<file path="config.mk">
export PLATFORM = asap7
export DESIGN_NAME = axi_c_output_writer
export DESIGN_NICKNAME = d
export VERILOG_FILES = /design/src/rtl/lstm_acc_pkg.sv /design/src/rtl/c_deskew_buffer.sv /design/src/rtl/axi_c_output_writer.sv
export SDC_FILE = /design/constraint.sdc
export NUM_CORES = 1
export LEC_CHECK = 0
export ABC_CLOCK_PERIOD_IN_PS = 970
export BUFFER_PORTS_ARGS = -buffer_cell BUFx2_ASAP7_75t_R
export CAP_MARGIN = 20
export CORE_ASPECT_RATIO = 2
export CORE_MARGIN = 1
export CORE_UTILIZATION = 28
export CORNER = WC
export CTS_BUF_LIST = BUFx8_ASAP7_75t_R
export DETAILED_ROUTE_END_ITERATION = 7
export SYNTH_ARGS = -nofsm -noshare
export SYNTH_HDL_FRONTEND = slang
export SYNTH_SLANG_ARGS = --single-unit
export TNS_END_PERCENT = 30
</file>
<file path="constraint.sdc">
# times in ps, capacitances in fF
create_clock -name clk -period 970 [get_ports clk]
set_clock_uncertainty 15 [all_clocks]
set_input_delay 48.5 -clock clk [delete_from_list [all_inputs] [get_ports clk]]
set_output_delay 48.5 -clock clk [all_outputs]
set_load 1 [all_outputs]
</file>
<file path="src/rtl/lstm_acc_pkg.sv">
// lstm_acc_pkg: shared constants and FSM state type for the accelerator datapath
package lstm_acc_pkg;
    localparam int         MAT_N          = 8;
    localparam logic [2:0] AXI_SIZE_4B    = 3'b010;
    localparam logic [1:0] AXI_BURST_INCR = 2'b01;
    localparam logic [1:0] AXI_RESP_OKAY  = 2'b00;
    typedef enum logic [1:0] {S_COLLECT, S_ADDR, S_DATA, S_RESP} wr_state_t;
endpackage

</file>
<file path="src/rtl/c_deskew_buffer.sv">
// c_deskew_buffer: de-skews diagonal result lanes into the 8x8 byte matrix C
//  i_clear  clear diagonal mask        i_wr   capture i_data as diagonal i_t
//  i_beat   word index for o_word      o_full all 15 diagonals captured
//  o_word   32-bit word: row i_beat/2, bytes 0..3 (even) or 4..7 (odd)
module c_deskew_buffer
    import lstm_acc_pkg::*;
(
    input  logic        clk,
    input  logic        rst,
    input  logic        i_clear,
    input  logic        i_wr,
    input  logic [3:0]  i_t,
    input  logic [63:0] i_data,
    input  logic [3:0]  i_beat,
    output logic        o_full,
    output logic [31:0] o_word
);
    // row i packs byte j at bits j*8, so a 4-byte slice is directly an AXI word
    logic [MAT_N-1:0][7:0] r_c [MAT_N];
    logic [14:0]           r_mask;
    logic                  w_we;
    assign w_we = i_wr && i_t != 4'd15;
    always_ff @(posedge clk) begin
        if (rst) begin
            r_c    <= '{default: '0};
            r_mask <= '0;
        end else begin
            // lane i carries C[i][t-i]; lanes whose column falls outside 0..7 are ignored
            for (int i = 0; i < MAT_N; i++)
                if (w_we && i_t >= 4'(i) && i_t - 4'(i) <= 4'd7)
                    r_c[i][3'(i_t - 4'(i))] <= i_data[i*8+:8];
            r_mask <= i_clear ? '0 : (w_we ? r_mask | (15'd1 << i_t) : r_mask);
        end
    end
    assign o_full = &r_mask;
    assign o_word = i_beat[0] ? r_c[i_beat[3:1]][7:4] : r_c[i_beat[3:1]][3:0];
endmodule

</file>
<file path="src/rtl/axi_c_output_writer.sv">
// axi_c_output_writer: collects the skewed systolic result into C and writes it as one 16-beat AXI4 burst
//  clk/rst                 clock, synchronous active-high reset
//  collect_reset           clear mask and c_overrun; abort a burst whose AW is not yet accepted
//  c_valid/c_cycle/c_flat_in  diagonal result stream
//  busy/done/write_error/c_overrun  status
//  m_axi_aw*/w*/b*         AXI4 write channels (S_AXI_1)
module axi_c_output_writer
    import lstm_acc_pkg::*;
#(
    parameter logic [11:0] BASE_ADDR = 12'd64
) (
    input  logic        clk,
    input  logic        rst,
    input  logic        collect_reset,
    input  logic        c_valid,
    input  logic [3:0]  c_cycle,
    input  logic [63:0] c_flat_in,
    output logic        busy,
    output logic        done,
    output logic        write_error,
    output logic        c_overrun,
    output logic [11:0] m_axi_awaddr,
    output logic [7:0]  m_axi_awlen,
    output logic [2:0]  m_axi_awsize,
    output logic [1:0]  m_axi_awburst,
    output logic        m_axi_awvalid,
    input  logic        m_axi_awready,
    output logic [31:0] m_axi_wdata,
    output logic [3:0]  m_axi_wstrb,
    output logic        m_axi_wlast,
    output logic        m_axi_wvalid,
    input  logic        m_axi_wready,
    input  logic [1:0]  m_axi_bresp,
    input  logic        m_axi_bvalid,
    output logic        m_axi_bready
);
    wr_state_t   r_state;
    logic [3:0]  r_beat;
    logic        w_full;
    logic [31:0] w_word;
    logic        w_b_hs;
    assign w_b_hs = r_state == S_RESP && m_axi_bvalid;
    // clearing the mask mid-burst is harmless: C itself is untouched and the mask is cleared again on B
    c_deskew_buffer u_buf (
        .clk    (clk),
        .rst    (rst),
        .i_clear(collect_reset || w_b_hs),
        .i_wr   (r_state == S_COLLECT && c_valid && !collect_reset),
        .i_t    (c_cycle),
        .i_data (c_flat_in),
        .i_beat (r_beat),
        .o_full (w_full),
        .o_word (w_word)
    );
    assign m_axi_wdata = m_axi_wvalid ? w_word : '0;
    assign m_axi_wstrb = m_axi_wvalid ? 4'hF : 4'h0;
    assign m_axi_wlast = m_axi_wvalid && r_beat == 4'd15;
    always_ff @(posedge clk) begin
        if (rst) begin
            r_state       <= S_COLLECT;
            r_beat        <= '0;
            busy          <= 1'b0;
            done          <= 1'b0;
            write_error   <= 1'b0;
            c_overrun     <= 1'b0;
            m_axi_awaddr  <= '0;
            m_axi_awlen   <= '0;
            m_axi_awsize  <= '0;
            m_axi_awburst <= '0;
            m_axi_awvalid <= 1'b0;
            m_axi_wvalid  <= 1'b0;
            m_axi_bready  <= 1'b0;
        end else begin
            done <= 1'b0;
            if (collect_reset)
                c_overrun <= 1'b0;
            else if (c_valid && busy)
                c_overrun <= 1'b1;
            case (r_state)
                S_COLLECT:
                    if (w_full && !collect_reset) begin
                        r_state       <= S_ADDR;
                        m_axi_awvalid <= 1'b1;
                        m_axi_awaddr  <= BASE_ADDR;
                        m_axi_awlen   <= 8'd15;
                        m_axi_awsize  <= AXI_SIZE_4B;
                        m_axi_awburst <= AXI_BURST_INCR;
                        busy          <= 1'b1;
                    end
                // an AW handshake in the same cycle as collect_reset commits the burst
                S_ADDR:
                    if (m_axi_awready) begin
                        r_state       <= S_DATA;
                        m_axi_awvalid <= 1'b0;
                        m_axi_wvalid  <= 1'b1;
                        r_beat        <= '0;
                    end else if (collect_reset) begin
                        r_state       <= S_COLLECT;
                        m_axi_awvalid <= 1'b0;
                        busy          <= 1'b0;
                    end
                S_DATA:
                    if (m_axi_wready) begin
                        r_beat <= r_beat + 4'd1;
                        if (r_beat == 4'd15) begin
                            r_state      <= S_RESP;
                            m_axi_wvalid <= 1'b0;
                            m_axi_bready <= 1'b1;
                        end
                    end
                S_RESP:
                    if (m_axi_bvalid) begin
                        r_state      <= S_COLLECT;
                        m_axi_bready <= 1'b0;
                        write_error  <= m_axi_bresp != AXI_RESP_OKAY;
                        done         <= 1'b1;
                        busy         <= 1'b0;
                    end
                default: r_state <= S_COLLECT;
            endcase
        end
    end
endmodule

</file>
==> impl_metrics.ini, run 1 <==
[logic_synthesis]
synth_top_cell_by_area = DFFHQNx1
syn_inst = 3359
synth_commonest_cells = BUFx2 (588), NAND2x1 (582), OA211x2 (577)
synth.avg_cell_area_um2 = 0.1247
synth_top_area_share_pct = 37.67
synth_cell_type_count = 30
ys_warn_count = 1
synth_area_um2 = 418.8
ys_ff_latch = 541
seq_area_frac_synth_pct = 37.67
synth_top_cells_by_area = DFFHQNx1 (38%), OA211x2 (16%), NAND2x1 (12%)
synth.most_common_cell = BUFx2
synth-main-ff-cell = DFFHQNx1
postSynth.asyncResetShare_pct = 0

[outcome]
violations = slew limit
status = finished, violations left

[timing]
rsz0062_at_grt = no
max_slew_margin_pct = -13.42
setup_tns_ps = 0
max_freq_mhz = 1160
worst_pin_slew_ps = 363.0
slew_violations = 56
holdWs_ps = 5.322
fin_crit_sh_pct = 88.86
fin_crit_ps = 861.9
hold_violations = 0
setup_violations = 0

[hold_path]
min_path_type = in -> reg

[placement]
routabilityCongestion = 0.5784
dp_hpwl_mm = 6.884
place_area_um2 = 381.3
port_buffers = 127

[clocking]
clockBufferDepth = 3
cts.htree.levels = 3
clock-sinks = 541
path_clk_slew_ps = 23
cts_setup_buffers = 0
cts_tree = done
clk_latency_ps = 131
cts-root-buf = BUFx8
cts_inserted_buffers = 70

[drt]
wl_per_cell_um = 3.197
wirelength_mm = 11.04
drc = 0
wl_m3_mm = 5.036
vias = 28400
detail-route-antenna-nets = 0
via_per_inst = 8.221
wl_m4_mm = 1.522
drt_pass1_iterations = 5
drt_iter0_drc = 724
m2Wirelength_mm = 4.290

[grt]
grt_max_degree = 115
first_global_vias = 24200
grt_pass1_wl_mm = 15.71
grt_remaining_overflow = 0
grtUsageTotal_pct = 7.660

[setup_path]
worst_ep_required_time_ps = 907
path_class = reg -> out
worstPathMaxFanout = 68
cp.arrival_ps = 798
setup.worst_path.start_class = flop
setup.worst_path.end_class = primary output

[finish]
synthToLayoutAreaGrowth_pct = -2.712
seq_area_um2 = 157.8
insertedDiodeCount = 0
filler_cell_count = 6478
layout.nets = 2980
fin_area_um2 = 407.4
drive_gt1_share_pct = 44.47
multi_input_area_um2 = 189.6

[floorplan]
dieArea_um2 = 1664
io_pins = 146
rows = 202
core_um2 = 1487
die_y_um = 56.69
initial_core_util_pct = 28.16
die_x_um = 29.35

[power_and_ir_drop]
power_density_nw_per_um2 = 2713
power_mw = 1.105
peakVddDrop_mv = 1.444
p_leak_nw = 5885

[job]
maxCapViolations = 0
## worst max-delay path: stages (launching register included)
cell and delay, ps:
DFFHQNx3 186, INVx4 107, BUFx6f 98, AO21x1 56
OA21x2 36, OAI21x1 17, AO33x2 72, BUFx2 38
## registers in the layout, indices dropped and copies added (netlist names)
signal / cells
u_buf.r_c: 512
c_overrun: 1
write_error: 1
u_buf.r_mask: 15
m_axi_wvalid: 1
m_axi_awsize: 1
m_axi_awvalid: 1
done: 1
r_beat: 4
m_axi_bready: 1
busy: 1
r_state: 2
## cells in the final DEF, fill, tap and decap left out, types with 5 or more instances in the layout
cell type | synthesis | routed
OA211x2 | 577 | 577
NAND2x1 | 582 | 582
BUFx2 | 588 | 259
AO32x1 | 14 | 14
TIELOx1 | 1 | 18
INVx2 | 0 | 10
OR3x1 | 45 | 45
AOI22x1 | 6 | 6
INVx1 | 88 | 94
OAI21x1 | 97 | 97
OA21x2 | 105 | 105
DFFHQNx1 | 541 | 538
AO33x2 | 19 | 19
AOI21x1 | 17 | 17
NOR2x1 | 8 | 8
OR4x1 | 9 | 9
AO21x1 | 198 | 198
BUFx8 | 0 | 93
BUFx6f | 27 | 7
AND2x2 | 199 | 199
BUFx5 | 0 | 18
OR5x1 | 5 | 5
INVx4 | 0 | 6
BUFx3 | 201 | 9
## repair_timing
| action | 4_1_cts | 5_1_grt |
|---|---|---|
| hold buffers | 110 | 6 |
| gates resized for setup | 0 | 0 |
| endpoints found under the hold margin | 522 | 22 |
## through the flow
stage / util, % / setup WS (ps) / instances
5_1_grt: 27.39 / 90.77 / 3454
6_report: 27.39 / 108.1 / 3454
3_5_place_dp: 25.64 / 276.1 / 3221
3_3_place_gp: 25.64 / 275.8 / 3221
4_1_cts: 27.36 / 131.6 / 3448
2_1_floorplan: - / 488.8 / 3376
## final cells by class
cell class | count | area share (%)
multi-input cells | 1891 | 46.54
flip-flops and latches | 541 | 38.74
repair buffers | 293 | 5.593
clock buffers | 93 | 3.994
well taps | 506 | 3.622
inverters | 88 | 0.9841
clock inverters | 24 | 0.3328
tie cells | 18 | 0.1932
## worst paths after layout
path,startpoint,end,slack [ps],depth (start not counted)
worst max-delay path,r_beat[1]$_SDFFE_PP0P_,m_axi_wdata[16],108,7
worst min-delay path,c_flat_in[21],u_buf.r_c[333]$_SDFFE_PP0P_,5,3
worst max register to register,r_state[0]$_SDFFE_PP0P_,u_buf.r_c[98]$_SDFFE_PP0P_,310,6
worst min register to register,u_buf.r_mask[2]$_SDFFE_PP0P_,u_buf.r_mask[2]$_SDFFE_PP0P_,63,1
## layer usage
metal	track usage [%]	up-vias	share of wire, %
M1	-	10050	-
M2	18.88	15940	39
M3	14.40	2221	46
M4	3.110	183	14
M5	1.086	2	1.8
M6	0	0	0
M7	0	-	0
## power by group
group | leakage, nW | internal [mW] | switching (mW) | total [mW]
Combinational | 4200 | 0.0464 | 0.0522 | 0.103
Sequential | 1370 | 0.541 | 0.00923 | 0.552
Clock | 323 | 0.258 | 0.193 | 0.451
Total | 5880 | 0.845 | 0.254 | 1.11
## logic make-up (layout without fill, tap and decap cells)
group	count (synthesis)	in the layout	share of synthesized area, %
AO/OA/AOI/OAI	1035	1035	27.28
buffers and inverters	926	498	17.04
other	1	18	0.01044
flip-flops	541	541	37.67
XOR/XNOR	2	2	0.07659
AND/OR/NAND/NOR	854	854	17.92
Note: power is estimated with default switching activity, not from simulation.
==> run 2, diff against run 1 <==
Settings changed: CAP_MARGIN 20 to 10, CTS_BUF_LIST BUFx8_ASAP7_75t_R to unset.
==> impl_metrics.ini, run 2 (synthesis gave the netlist of run 1 again) <==
[setup_path]
worstPathMaxFanout = 68
setup.worst_path.start_class = flop
worst_ep_required_time_ps = 907
setup.worst_path.end_class = primary output
path_class = reg -> out
cp.arrival_ps = 787

[power_and_ir_drop]
p_leak_nw = 5899
peakVddDrop_mv = 3.853
power_density_nw_per_um2 = 2822
power_mw = 1.141

[clocking]
cts-root-buf = BUFx16f
cts_tree = done
clockBufferDepth = 3
path_clk_slew_ps = 25
cts.htree.levels = 1
clock-sinks = 541
clk_latency_ps = 119
cts_inserted_buffers = 31
cts-resized-gates = 0

[finish]
synthToLayoutAreaGrowth_pct = -3.454
max_flop_register = u_buf.r_c
largest_register_ffs = 512
fin_area_um2 = 404.3
drive_gt1_share_pct = 42.87
insertedDiodeCount = 0
layout.nets = 2903
reg_top3 = u_buf.r_c: 512 flops, u_buf.r_mask: 15 flops, r_beat: 4 flops
layout_commonest_cell = NAND2x1
fin_util_pct = 27.18
final_cell_mix = NAND2x1 (582), OA211x2 (577), DFFHQNx1 (538), BUFx2 (223), AND2x2 (199)

[drt]
detail-route-antenna-nets = 0
wl_m4_mm = 1.390
highest_layer = M6
wirelength_mm = 10.92
drt_pass1_iterations = 4
wl_m3_mm = 5.035
vias = 28040
m2Wirelength_mm = 4.367
via_per_inst = 8.359
drc = 0
drt_iter0_drc = 654
wl_per_cell_um = 3.257

[grt]
grt_max_degree = 115
grt_pass1_wl_mm = 15.50
grt_remaining_overflow = 0
first_global_vias = 23660
grtUsageTotal_pct = 7.504

[timing]
worst_slack_ps = 119.0
slew_violations = 0
setup_tns_ps = 0
setup_violations = 0
fin_crit_ps = 851.0
max_slew_margin_pct = 1.963
fin_crit_sh_pct = 87.73
rsz0062_at_grt = no
hold_violations = 0
worst_pin_slew_ps = 313.7
max_freq_mhz = 1175

[placement]
port_buffers = 127
pre_cts_ws_ps = 276.1
routabilityCongestion = 0.5784
place_area_um2 = 381.3
dp_hpwl_mm = 6.884

[floorplan]
dieArea_um2 = 1664
initial_core_util_pct = 28.16
rows = 202
die_y_um = 56.69
io_pins = 146
die_x_um = 29.35
core_um2 = 1487

[job]
maxCapViolations = 0

[hold_path]
min_path_type = in -> reg

[outcome]
status = complete, no violations
-- run 2: cell types whose count changed in the layout (fill, tap and decap cells not counted), sizes merged --
cell	delta
CKINVDC	+1
INV	-16
BUF	-85
-- run 2: area by class of cell --
type	instances	area, um2
tap	506	14.76
sequential	541	157.8
clock inverter	9	1.021
clock buffer	46	16.27
fill	6404	1083
inverter	88	4.010
tie	18	0.7873
multi-input combinational	1891	189.6
timing repair buffer	255	20.02
-- run 2: worst max-delay path: stages, from the launching register on --
cell,delay (ps)
DFFHQNx3,187
INVx4,108
BUFx6f,99
AO21x1,56
OA21x2,36
OAI21x1,17
AO33x2,73
BUFx2,38
-- run 2: final timing paths --
check / from / endpoint / slack (ps) / depth (start not counted)
worst max-delay path: r_beat[1]$_SDFFE_PP0P_ / m_axi_wdata[16] / 119 / 7
worst min-delay path: c_flat_in[51] / u_buf.r_c[115]$_SDFFE_PP0P_ / 6 / 3
worst max register to register: r_state[0]$_SDFFE_PP0P_ / u_buf.r_c[364]$_SDFFE_PP0P_ / 308 / 6
worst min register to register: u_buf.r_mask[2]$_SDFFE_PP0P_ / u_buf.r_mask[2]$_SDFFE_PP0P_ / 63 / 1
-- run 2: power by group --
part           switching [mW]  total [mW]  internal, mW  leakage (nW)
Combinational          0.0516       0.101        0.0449          4160
Sequential            0.00928       0.552         0.541          1370
Clock                   0.190       0.489         0.298           374
Total                   0.251        1.14         0.884          5900
-- run 2: stage by stage --
step | instances | hold slack, ps
after detailed placement | 3221 | 62.91
after CTS | 3353 | 0.2424
final | 3354 | 5.501
after global placement | 3221 | 62.06
after floorplan | 3376 | 59.32
after global routing | 3354 | 1.976
-- run 2: timing repair --
| action | 4_1_cts | 5_1_grt |
|---|---|---|
| hold endpoints to repair | 521 | 1 |
| setup buffers | 0 | 0 |
| hold buffers | 77 | 1 |
-- run 2: metal layers --
metal  global-route usage (%)  vias up
M1                          -     9875
M2                      18.85    15980
M3                      14.42     2063
M4                      2.635      114
M5                     0.6797        2
M6                          0        0
M7                          0        -
